[src/rtl/cache_control_l2.sv]
// Control FSM for the 2-way, 8-set L2 cache datapath: one-cycle hits, victim
// writeback and line allocation against physical memory, per-set LRU upkeep.
module cache_control_l2 (
  input  logic clk,
  input  logic reset,
  input  logic mem_read,
  input  logic mem_write,
  output logic mem_resp,
  input  logic hit,
  input  logic dirty,
  input  logic compare0_out,
  input  logic compare1_out,
  input  logic lru_output,
  input  logic valid_out,
  output logic address_sel,
  output logic data_read_sel,
  output logic addr_mux_sel,
  output logic data_mux_sel,
  output logic data_write_sel,
  output logic load_data0,
  output logic load_data1,
  output logic load_tag0,
  output logic load_tag1,
  output logic load_dirty_valid0,
  output logic load_dirty_valid1,
  output logic dirty_write,
  output logic load_lru,
  output logic lru_in,
  output logic pmem_read,
  output logic pmem_write,
  input  logic pmem_resp
);

  typedef enum logic [1:0] {
    StCheck,
    StWriteback,
    StAllocate
  } state_e;

  state_e r_state;
  state_e w_state_next;
  logic   w_req;
  logic   w_unused;

  // compare1_out alone identifies the hit way; valid is folded into hit upstream.
  assign w_unused = compare0_out ^ valid_out;
  assign w_req    = mem_read | mem_write;

  always_ff @(posedge clk) begin
    if (reset) begin
      r_state <= StCheck;
    end else begin
      r_state <= w_state_next;
    end
  end

  always_comb begin
    w_state_next      = r_state;
    mem_resp          = 1'b0;
    address_sel       = 1'b0;
    data_read_sel     = 1'b0;
    addr_mux_sel      = 1'b0;
    data_mux_sel      = 1'b0;
    data_write_sel    = 1'b0;
    load_data0        = 1'b0;
    load_data1        = 1'b0;
    load_tag0         = 1'b0;
    load_tag1         = 1'b0;
    load_dirty_valid0 = 1'b0;
    load_dirty_valid1 = 1'b0;
    dirty_write       = 1'b0;
    load_lru          = 1'b0;
    lru_in            = 1'b0;
    pmem_read         = 1'b0;
    pmem_write        = 1'b0;

    unique case (r_state)
      StCheck: begin
        if (w_req) begin
          if (hit) begin
            data_mux_sel = compare1_out;
            mem_resp     = 1'b1;
            load_lru     = 1'b1;
            lru_in       = ~compare1_out;
            // A simultaneous read+write request is serviced as a write.
            if (mem_write) begin
              data_write_sel = 1'b1;
              dirty_write    = 1'b1;
              if (compare1_out) begin
                load_data1        = 1'b1;
                load_dirty_valid1 = 1'b1;
              end else begin
                load_data0        = 1'b1;
                load_dirty_valid0 = 1'b1;
              end
            end
          end else if (dirty) begin
            w_state_next = StWriteback;
          end else begin
            w_state_next = StAllocate;
          end
        end
      end

      StWriteback: begin
        addr_mux_sel = 1'b1;
        data_mux_sel = lru_output;
        pmem_write   = 1'b1;
        if (pmem_resp) begin
          w_state_next = StAllocate;
        end
      end

      StAllocate: begin
        pmem_read = 1'b1;
        if (pmem_resp) begin
          if (lru_output) begin
            load_data1        = 1'b1;
            load_tag1         = 1'b1;
            load_dirty_valid1 = 1'b1;
          end else begin
            load_data0        = 1'b1;
            load_tag0         = 1'b1;
            load_dirty_valid0 = 1'b1;
          end
          w_state_next = StCheck;
        end
      end

      default: begin
        w_state_next = StCheck;
      end
    endcase
  end

endmodule

[config.mk]
export PLATFORM = ihp-sg13g2
export DESIGN_NAME = cache_control_l2
export DESIGN_NICKNAME = d
export VERILOG_FILES = /design/src/rtl/cache_control_l2.sv
export SDC_FILE = /design/constraint.sdc
export NUM_CORES = 1
export LEC_CHECK = 0
export BUFFER_PORTS_ARGS = -buffer_cell sg13g2_buf_2
export CELL_PAD_IN_SITES_DETAIL_PLACEMENT = 0
export CELL_PAD_IN_SITES_GLOBAL_PLACEMENT = 2
export CORE_AREA = 18 18 81 84
export CTS_CLUSTER_SIZE = 8
export DETAILED_ROUTE_END_ITERATION = 8
export DIE_AREA = 0 0 99 102
export GPL_ROUTABILITY_DRIVEN = 1
export PLACE_DENSITY = 0.53
export SLEW_MARGIN = 20
export SYNTH_ARGS = -nofsm -noshare
export SYNTH_HDL_FRONTEND = slang
export SYNTH_SLANG_ARGS = --single-unit
export TNS_END_PERCENT = 100
[constraint.sdc]
create_clock -name clk -period 1.27 [get_ports clk]
set_input_delay 0.127 -clock clk [delete_from_list [all_inputs] [get_ports clk]]
set_output_delay 0.127 -clock clk [all_outputs]
set_load 0.005 [all_outputs]
======== Word-level counts from Yosys, hierarchy flattened ========
Index checks and enable logic that the tools add are counted.
storage, ports and cells
  input port bits ......................... 11
  output and inout port bits .............. 17
  logic and storage cells ................. 48
  register bits ........................... 2
cells by class
  muxes and demuxes ....................... 37
  bitwise gates (word level) .............. 2
  equal/unequal tests ..................... 6
  reduce and logical (&&, ||, !) cells .... 2
operator list
  cell                                                                    number
  1-bit 2-to-1 mux                                                        28
  2-bit 2-to-1 mux                                                        5
  2-bit inequality test (second input constant)                           4
  1-bit one-hot mux with 2 select lines                                   3
  2-bit one-hot mux with 3 select lines                                   1
  4-bit AND reduction                                                     1
  2-bit by 1-bit equality test with 1-bit output (second input constant)  1
  2-bit equality test (second input constant)                             1
  2-bit zero test                                                         1
  1-bit inverter                                                          1
  1-bit bitwise OR                                                        1

======== Longest topological paths before layout ========
Gate-level depths: netlist (run 1).
  depth in word-level cells ............... 5
  depth in mapped cells ................... 4
  mapped depth without buffers ............ 3

======== Worst setup path before layout (run 1) ========
OpenSTA, ideal clock, no wires.
  path kind ............................... flip-flop to output port
  from .................................... reg r_state[1]
  to ...................................... out load_dirty_valid1
  path slack .............................. 0.495 ns
  arrival ................................. 0.648 ns
  data required time ...................... 1.143 ns
  stages on the path, launching flop included .. 5
  path buffers ............................ 1
  cell sequence ........................... dfrbpq_1 > nor2b_2 > and3_1 > a21o_1 > buf_1
on the way
  cells in the longest elaborated chain, start to end .. 2
  elaborated cells on any way between the ends .. 3
  those cells by class .................... 1 x eq/ne; 1 x mux; 1 x reduce/logical
ends and longest elaborated chain
  what                                                    line  text
  from (decl)                                             40    state_e r_state;
  from (signal assigned)                                  51    r_state <= StCheck;
  from (signal assigned)                                  53    r_state <= w_state_next;
  2-bit equality test or 2-bit zero test (tied branches)  n/a
  1-bit one-hot mux with 2 select lines (*)               n/a
  to (decl)                                               25    output logic load_dirty_valid1,
Mark *: on every way between the ends. The rest lies on a longest branch, timed or not.

======== Final worst setup path (run 1) ========
  from .................................... reg r_state[0]
  to ...................................... out data_mux_sel
on the way
  cells in the longest elaborated chain, start to end .. 2
  elaborated cells on any way between the ends .. 3
  those cells by class .................... 1 x eq/ne; 1 x mux; 1 x reduce/logical
ends and longest elaborated chain
  what                                                                               line  text
  2-bit by 1-bit equality test with 1-bit output or 2-bit zero test (tied branches)  77    unique case (r_state)
  1-bit one-hot mux with 2 select lines (*)                                          77
  to (decl)                                                                          18    output logic data_mux_sel,
Marks and branches as above.

==> results of run 1 <==
## worst min-delay path, delay by kind of cell
| kind | cells | cell delay [ns] |
|---|---|---|
| AOI/OAI and AO/OA | 1 | 0.05 |
| and+or+nand+nor | 1 | 0.04 |
| buffers and inverters | 1 | 0.06 |
## layout by cell type, fill, tap and decap left out
master / n
sg13g2_a21o_1: 2
sg13g2_a22oi_1: 1
sg13g2_and2_1: 1
sg13g2_and3_1: 2
sg13g2_buf_2: 26
sg13g2_dfrbpq_1: 2
sg13g2_inv_1: 2
sg13g2_nand2_1: 2
sg13g2_nand2b_1: 1
sg13g2_nand3b_1: 1
sg13g2_nand4_1: 1
sg13g2_nor2_1: 3
sg13g2_nor2_2: 1
sg13g2_nor2b_1: 3
sg13g2_nor2b_2: 1
sg13g2_nor4_2: 1
sg13g2_o21ai_1: 3
sg13g2_or3_1: 1
sg13g2_tiehi: 2
sg13g2_tielo: 2
## where the power goes
part | total (mW) | switching [mW] | internal, mW
Combinational | 0.0645 | 0.0304 | 0.0341
Clock | 0.0683 | 0.0223 | 0.0458
Sequential | 0.0936 | 0.00300 | 0.0906
## final timing paths
check             slack, ns            to  startpoint  cells after the start
setup reg to reg       0.53    r_state[1]  r_state[0]                      3
hold / removal         0.18    r_state[0]       dirty                      3
setup / recovery       0.31  data_mux_sel  r_state[0]                      4
hold reg to reg        0.44    r_state[0]  r_state[1]                      3
## logic make-up (layout without fill, tap and decap cells)
family | after synthesis | in the layout
buffers and inverters | 9 | 28
other | 2 | 4
AOI/OAI and AO/OA | 6 | 6
and+or+nand+nor | 18 | 18
DFF | 2 | 2
## routing by layer
metal	vias up	track usage (%)	part of all wire (%)
Metal1	156	-	-
Metal5	-	0	0
Metal4	0	0	0
Metal2	113	4.94	48
Metal3	0	3.57	52
## per-stage QoR
step / instances / instance area, um2 / power [mW]
6_report: 58 / 626 / 0.226
5_1_grt: 58 / 626 / 0.246
4_1_cts: 58 / 626 / 0.230
3_5_place_dp: 55 / 599 / 0.160
3_3_place_gp: 55 / 599 / 0.160
2_1_floorplan: 39 / 441 / 0.126
## cell type report
type | instances | area share (%)
sequential | 2 | 15.7
clock buffer | 3 | 4.35
timing repair buffer | 23 | 33.3
tie | 4 | 4.64
inverter | 2 | 1.74
multi-input combinational | 24 | 40.3
==> impl_results.md, run 1 <==
* Worst path cell trace: nor2b_1 -> and2_1 -> a21o_1 -> buf_2
* Number of top-level pins at 28
* Number of H-tree levels at 1
* Hold_buf cts at 0
* Storage element area at 98.0 um2
* Wire length on Metal2 at 670 um
* Category of cells accounting for the largest share of critical-path delay: simple AND/OR/NAND/NOR gates
* Setup-violating endpoint count in the final report at 0
* Leading cell type by number of instances after synthesis: sg13g2_buf_1
* F_max at 1040 MHz
* Critical-path maximum fanout at 5
* Final sum of negative setup slack at 0 ns
* Status: finished clean
* Pre-CTS WS at 0.419 ns
* Largest net degree at the start of global routing at 6
* Detailed-route wire length per cell at 24.3 um
* Global router's overall resource usage at 2.10%
* Post-CTS setup buffer count at 0
* Hold Fails Final Rpt at 0
* Number of violations reported at the end of detailed-routing iteration 0 at 11
* Complex-gate fraction of the synthesized area at 14.9%
* Pwr/cell area at 362 nW/um2
* Number of register bits inferred by synthesis at 2
* Slew of the pin with the lowest slew margin at 0.223 ns
* Worst-case setup margin in the final layout at 0.306 ns
* Detailed-route via count at 269
* Max Clock Skew at 0.000369 ns
* Vias in the first global route at 315
* Slowest cell on the critical path: sg13g2_dfrbpq_1
* Sequential-to-total area share from yosys stat at 23.0%
* Core area at 4010 um2
* Proportion of netlist area held by the largest area contributor at 23.0%
* Post-route fraction of the period consumed by the critical path at 75.9%
* Critical path type: register to primary output
* Detail Route Metal3 WL at 737 um
* Die width at 99 um
* Number of buffers added by the clock tree synthesis step at 3
* Post-detailed-route DRC marker count at 0
* Synth top cells by count: 7 x sg13g2_buf_1, 3 x sg13g2_nor2_1, 3 x sg13g2_nor2b_1, 3 x sg13g2_o21ai_1
* Xor and xnor area share after synthesis at 0%
* Leakage dissipation at 210 nW
* Remaining antenna violation count after routing at 0
* Final number of max-transition violations at 0
* Sum of Metal4 wire segment lengths after detailed routing at 0 um
* Biggest register: r_state
* Area grow syn2layout at 46.8%
* Main combinational cell family by area after synthesis: simple AND/OR/NAND/NOR gates
* Max capacitance violation total at 0
* Avg Inst Size Synth at 11.5 um2
* Core Rows at 17
* Share of cells above drive strength 1 at 50.0%
* Worst hold slack after final layout at 0.183 ns
* Post-synthesis cell area at 426 um2
* Unrepaired setup endpoints after global routing: no
* Number of antenna violations at the first check in global routing at 0
* Length of the first detailed-routing pass in iterations at 4
* Final period demand of the worst path at 0.964 ns
* Largest register FFs at 2
* IO buf count at 23
* Number of warning messages in the yosys log at 1
* Number of max-fanout violations in the final report at 0
* Number of vias per cell after detailed routing at 4.64
* Element type at the critical path start: register
* Largest registers: r_state (2)
* Total Routed Length at 1410 um
* Post-synthesis mux area share at 0%
* Capturing element type of the critical path: primary output
* Slowest cell delay on critical path at 0.22 ns
* Post-CTS sizing at 0
* Final #Nets at 71
* Dominant synthesized flop cell: sg13g2_dfrbpq_1
* Dominant cells by area after synthesis: sg13g2_dfrbpq_1 23%, sg13g2_buf_1 12%, sg13g2_nor2b_1 6.4%, sg13g2_o21ai_1 6.4%, sg13g2_a21o_1 6.0%
* Final estimated routing congestion in global placement at 0.507
* Well-Tap Cells at 0
* First-pass GRT wire length at 2090 um
* CTS Root Cell: sg13g2_buf_2
* Arrival time at the worst endpoint at 0.84 ns
* Die Y at 102 um
* Required time reported for the critical path endpoint at 1.14 ns
* Insertion delay of the later-clocked pin in the worst-skew pair at 0.13 ns
* Path type of the worst min-delay path: input port to register
* Clock Sink Count at 2
* Area taken by multi-input logic gates at 252 um2
* Cell taking the most area after synthesis: sg13g2_dfrbpq_1
* Number of standard cells after synthesis at 37
* Number of buffers between clock root and the deepest sink at 2
* TritonCTS clock tree: done
* Starting density of the core at 10.6%
* HPWL Detailed at 1230 um
* Worst-path clk slew at 0.02 ns
* Number of buffers and inverters on the critical path at 1
* Simple-gate area share of the yosys netlist at 44.3%
* Worst slew margin relative to its limit at 91.1%
* Number of filler instances in the final layout at 320
* Remaining Overflow, GRT at 0
* Largest voltage drop on the vdd net at 1.00 mV
* Number of unique standard cell types used by synthesis at 20
* Utilization after layout at 15.6%
* Number of diodes at 0
* Total die area at 10,100 um2
Note: power is estimated with default switching activity, not from simulation.
==> run 2: changes to the inputs <==
==> constraint.sdc (replaced) <==
create_clock -name clk -period 1 [get_ports clk]
set_input_delay 0.1 -clock clk [delete_from_list [all_inputs] [get_ports clk]]
set_output_delay 0.1 -clock clk [all_outputs]
set_load 0.005 [all_outputs]
==> run 2 against run 1 <==
Effect of this change:
- clock-buffer cell count is the same
- final cell count grew 3.4%
- critical path depth shrank 1
- sequential cell count is the same
- combinational power grew 31%
- critical path type unchanged
- critical endpoint unchanged
- register-to-register slack lost 0.26 ns
==> impl_results.md, run 2 (synthesis results as in run 1) <==
* Insertion delay of the later-clocked pin in the worst-skew pair at 0.13 ns
* Largest net degree at the start of global routing at 5
* Share of cells above drive strength 1 at 48.3%
* Hold Fails Final Rpt at 0
* Final #Nets at 73
* Largest registers: r_state (2)
* Share of power burned in the clock network at 29.9%
* Slowest cell delay on critical path at 0.23 ns
* Depth of the worst register-to-register path at 4
* Wire length on Metal2 at 687 um
* Slowest cell on the critical path: sg13g2_nor4_2
* Storage element area at 98.0 um2
* Well-Tap Cells at 0
* Worst-path clk slew at 0.02 ns
* Critical path launch point: r_state[1]
* First-pass GRT wire length at 2150 um
* Setup-violating endpoint count in the final report at 0
* Critical path type: register to primary output
* Global router's overall resource usage at 2.11%
* Number of H-tree levels at 1
* Number of violations reported at the end of detailed-routing iteration 0 at 24
* Detailed-route wire length per cell at 24.0 um
* Critical path depth at 3
* Slew of the pin with the lowest slew margin at 0.214 ns
* Vias in the first global route at 342
* Area grow syn2layout at 50.2%
* Number of vias per cell after detailed routing at 4.62
* IO buf count at 23
* Category of cells accounting for the largest share of critical-path delay: simple AND/OR/NAND/NOR gates
* Part of the power in combinational logic at 29.0%
* Total Routed Length at 1440 um
* Utilization after layout at 16.0%
* Die width at 99 um
* R2R Setup Slk at 0.27 ns
* Number of buffers between clock root and the deepest sink at 2
* Largest voltage drop on the vdd net at 1.02 mV
* Required time reported for the critical path endpoint at 0.90 ns
* Final period demand of the worst path at 0.902 ns
* Net switching power figure at 0.0715 mW
* Critical path endpoint: data_mux_sel
* Switching portion of total power at 24.7%
* Unrepaired setup endpoints after global routing: no
* Part of the total power dissipated in sequential elements at 41.0%
* Largest register FFs at 2
* Starting density of the core at 10.6%
* Post-route fraction of the period consumed by the critical path at 90.2%
* Critical-path maximum fanout at 4
* Final number of max-transition violations at 0
* Core area at 4010 um2
* Pwr/cell area at 453 nW/um2
* Inst Count DP at 56
* Area taken by multi-input logic gates at 252 um2
* Number of filler instances in the final layout at 309
* Post-detailed-route DRC marker count at 0
* Biggest register: r_state
* Leakage dissipation at 211 nW
* Sum of Metal4 wire segment lengths after detailed routing at 0 um
* Number of top-level pins at 28
* Capturing element type of the critical path: primary output
* Number of max-fanout violations in the final report at 0
* Commonest non-fill, non-tap cell in the layout: sg13g2_buf_2
* Final estimated routing congestion in global placement at 0.507
* Number of diodes at 0
* Crit Reg-Reg Startpoint: r_state[0]
* TritonCTS clock tree: done
* Max Clock Skew at 0.000406 ns
* Worst slew margin relative to its limit at 91.5%
* Die Y at 102 um
* Number of antenna violations at the first check in global routing at 0
* Post-layout power at 0.290 mW
* Element type at the critical path start: register
* Detail Route Metal3 WL at 754 um
* Final sum of negative setup slack at 0 ns
* Path type of the worst min-delay path: input port to register
* Status: finished clean
* Number of buffers added by the clock tree synthesis step at 3
* Remaining antenna violation count after routing at 0
* CTS Root Cell: sg13g2_buf_2
* Core Rows at 17
* Most frequent cells in the layout: 26 x sg13g2_buf_2, 3 x sg13g2_nor2b_1, 3 x sg13g2_nor2_1, 3 x sg13g2_o21ai_1
* Detailed-route via count at 277
* Clock Sink Count at 2
* Power Internal at 0.218 mW
* Arrival time at the worst endpoint at 0.80 ns
* Critical register-to-register path endpoint: r_state[1]
* Remaining Overflow, GRT at 0
* Length of the first detailed-routing pass in iterations at 2
* Hold_buf cts at 0
* Number of buffers and inverters on the critical path at 1
* Finished Layout Cells at 60
* Total die area at 10,100 um2
* F_max at 1110 MHz
* Max capacitance violation total at 0
* Worst path cell trace: nor4_2 -> a21o_1 -> buf_2
==> run 2: cell types whose count changed in the layout (fill, tap and decap cells not counted) <==
cell / before / now
sg13g2_buf_1: 0 / 2
==> run 2: area by class of cell <==
class | count | share of cell area (%)
Clock buffer | 3 | 4.25
Multi-Input combinational cell | 24 | 39.4
Timing Repair Buffer | 25 | 34.8
Inverter | 2 | 1.70
Sequential cell | 2 | 15.3
Tie cell | 4 | 4.53
==> run 2: repair_timing <==
| action | 4_1_cts | 5_1_grt |
|---|---|---|
| setup endpoints to repair | 0 | 5 |
| setup buffers | 0 | 1 |
| gates resized for setup | 0 | 0 |
==> run 2: worst min-delay path, stage by stage <==
cell and delay (ns):
sg13g2_buf_2 0.06, sg13g2_nand3b_1 0.04, sg13g2_o21ai_1 0.05
==> run 2: through the flow <==
stage,hold slack [ns],instance area [um2],setup slack (ns)
finish,0.160,640,0.0983
global route,0.167,640,0.00490
detailed placement,0.297,606,0.192
CTS,0.160,633,0.0439
global placement,0.296,606,0.200
floorplan,0.213,441,0.252
==> run 2: power by group through the flow <==
stage                     Combinational [mW]  Clock [mW]  Sequential [mW]
after global routing                  0.0957      0.0985            0.120
after floorplan                       0.0411           0            0.119
after detailed placement              0.0850           0            0.120
final                                 0.0842      0.0867            0.119
after global placement                0.0844           0            0.120
after CTS                             0.0853      0.0895            0.119
==> run 2: metal layers <==
metal | part of all wire, % | track usage (%) | up-vias
Metal1 | - | - | 159
Metal5 | 0 | 0 | -
Metal3 | 52 | 3.38 | 0
Metal4 | 0 | 0 | 0
Metal2 | 48 | 5.22 | 118
==> run 2: how the worst min path moves through the flow <==
stage / startpoint / end / slack, ns / depth (start not counted)
6_report: dirty / r_state[0] / 0.16 / 3
4_1_cts: dirty / r_state[0] / 0.16 / 3
2_1_floorplan: dirty / r_state[0] / 0.21 / 2
3_5_place_dp: dirty / r_state[0] / 0.30 / 3
5_1_grt: dirty / r_state[0] / 0.17 / 3
3_3_place_gp: dirty / r_state[0] / 0.30 / 3
==> run 3: changes to the inputs <==
--- a/config.mk
+++ b/config.mk
@@ -14,6 +14,7 @@
 export DIE_AREA = 0 0 99 102
 export GPL_ROUTABILITY_DRIVEN = 1
 export PLACE_DENSITY = 0.53
+export RECOVER_POWER = 100
 export SLEW_MARGIN = 20
 export SYNTH_ARGS = -nofsm -noshare
 export SYNTH_HDL_FRONTEND = slang
==> run 3 against run 2 <==
Effect of this change:
- power fell by 1.9%
- sequential cell count unchanged
- register-to-register slack about the same
- combinational power shrank 6.7%
- die area unchanged
- sequential share of layout area grew 0.45 points
- largest cell class unchanged
- largest power group unchanged
==> impl_results.md, run 3 (synthesis results as in run 1) <==
* Largest registers: r_state (2)
* Wire length on Metal2 at 688 um
* Highest Signal Layer: Metal3
* Total die area at 10,100 um2
* Path type of the worst min-delay path: input port to register
* CTS Root Cell: sg13g2_buf_2
* First-pass GRT wire length at 2150 um
* Number of top-level pins at 28
* Starting density of the core at 10.6%
* Max Clock Skew at 0.000406 ns
* Number of buffers between clock root and the deepest sink at 2
* Die Y at 102 um
* Final period demand of the worst path at 0.899 ns
* Largest net degree at the start of global routing at 5
* Final estimated routing congestion in global placement at 0.507
* Required time reported for the critical path endpoint at 0.90 ns
* Pwr/cell area at 457 nW/um2
* F_max at 1110 MHz
* Remaining antenna violation count after routing at 0
* Number of buffers added by the clock tree synthesis step at 3
* Worst slew margin relative to its limit at 92.0%
* Capturing element type of the critical path: primary output
* Clock Sink Count at 2
* Status: finished clean
* Slowest cell delay on critical path at 0.21 ns
* Die width at 99 um
* Final sum of negative setup slack at 0 ns
* Worst path cell trace: nor2b_2 -> and3_1 -> a21o_1 -> buf_1
* Core area at 4010 um2
* Biggest register: r_state
* Remaining Overflow, GRT at 0
* Largest voltage drop on the vdd net at 0.991 mV
* Detailed-route via count at 279
* Setup-violating endpoint count in the final report at 0
* Number of buffers and inverters on the critical path at 1
* Total Routed Length at 1440 um
* Hold Fails Final Rpt at 0
* Number of diodes at 0
* Slew of the pin with the lowest slew margin at 0.200 ns
* Number of max-fanout violations in the final report at 0
* Core Rows at 17
* Arrival time at the worst endpoint at 0.80 ns
* Number of H-tree levels at 1
* Number of violations reported at the end of detailed-routing iteration 0 at 15
* IO buf count at 23
* Hold_buf cts at 0
* Worst-path clk slew at 0.02 ns
* Leakage dissipation at 210 nW
* Critical path type: register to primary output
* Cell count of the worst hold path at 3
* Share of cells above drive strength 1 at 31.7%
* Max capacitance violation total at 0
* Worst-case setup margin in the final layout at 0.101 ns
* Slowest cell on the critical path: sg13g2_dfrbpq_1
* Post-route fraction of the period consumed by the critical path at 89.9%
* Most frequent cells in the layout: 16 x sg13g2_buf_2, 12 x sg13g2_buf_1, 3 x sg13g2_nor2b_1, 3 x sg13g2_nor2_1, 3 x sg13g2_o21ai_1
* Element type at the critical path start: register
* Detail Route Metal3 WL at 750 um
* Final #Nets at 73
* Area grow syn2layout at 46.0%
* R2R Setup Slk at 0.27 ns
* Storage element area at 98.0 um2
* Inst Count DP at 56
* Category of cells accounting for the largest share of critical-path delay: simple AND/OR/NAND/NOR gates
* Global router's overall resource usage at 2.11%
* Detailed-route wire length per cell at 24.0 um
* Critical-path maximum fanout at 4
* Number of filler instances in the final layout at 317
* Post-CTS setup buffer count at 0
* TritonCTS clock tree: done
* Commonest non-fill, non-tap cell in the layout: sg13g2_buf_2
* Unrepaired setup endpoints after global routing: no
* Vias in the first global route at 342
* Finished Layout Cells at 60
* Area taken by multi-input logic gates at 252 um2
* Well-Tap Cells at 0
* Critical path depth at 4
* Number of antenna violations at the first check in global routing at 0
* Depth of the worst register-to-register path at 4
* Post-detailed-route DRC marker count at 0
* Number of vias per cell after detailed routing at 4.65
* Pre-CTS WS at 0.192 ns
* Insertion delay of the later-clocked pin in the worst-skew pair at 0.13 ns
* Final number of max-transition violations at 0
* Largest register FFs at 2
* Post-CTS sizing at 0
* Sum of Metal4 wire segment lengths after detailed routing at 0 um
* Length of the first detailed-routing pass in iterations at 2
-- run 3: worst register-to-register path, delay by kind of cell (launching register included) --
family | cells | stage delay [ns]
compound gates | 2 | 0.13
buf+inv | 1 | 0.11
flops | 1 | 0.22
simple gates | 1 | 0.14
-- run 3: routing by layer --
metal | vias to the layer above | track usage [%]
Metal1 | 159 | -
Metal2 | 120 | 5.22
Metal3 | 0 | 3.38
Metal4 | 0 | 0
Metal5 | - | 0
-- run 3: path summary, 6_finish.rpt --
kind | start | end
min reg2reg | r_state[1] | r_state[0]
max | r_state[1] | load_data1
min | dirty | r_state[0]
max reg2reg | r_state[0] | r_state[1]
-- run 3: metrics by stage --
stage / area [um2] / utilization (%) / power (mW) / hold WS (ns)
4_1_cts: 633 / 15.8 / 0.294 / 0.160
2_1_floorplan: 441 / - / 0.160 / 0.213
6_report: 622 / 15.5 / 0.284 / 0.161
5_1_grt: 622 / 15.5 / 0.308 / 0.167
3_5_place_dp: 606 / 15.1 / 0.205 / 0.297
3_3_place_gp: 606 / 15.1 / 0.204 / 0.296
-- run 3: report_power, final --
part	internal [mW]	switching, mW
combinational	0.0400	0.0386
clock	0.0581	0.0284
sequential	0.115	0.00386
-- run 3: cell type report --
class | instances | share of cell area, %
multi-input combinational | 24 | 40.5
timing repair buffer | 25 | 32.9
sequential | 2 | 15.7
tie | 4 | 4.66
clock buffer | 3 | 4.37
inverter | 2 | 1.75
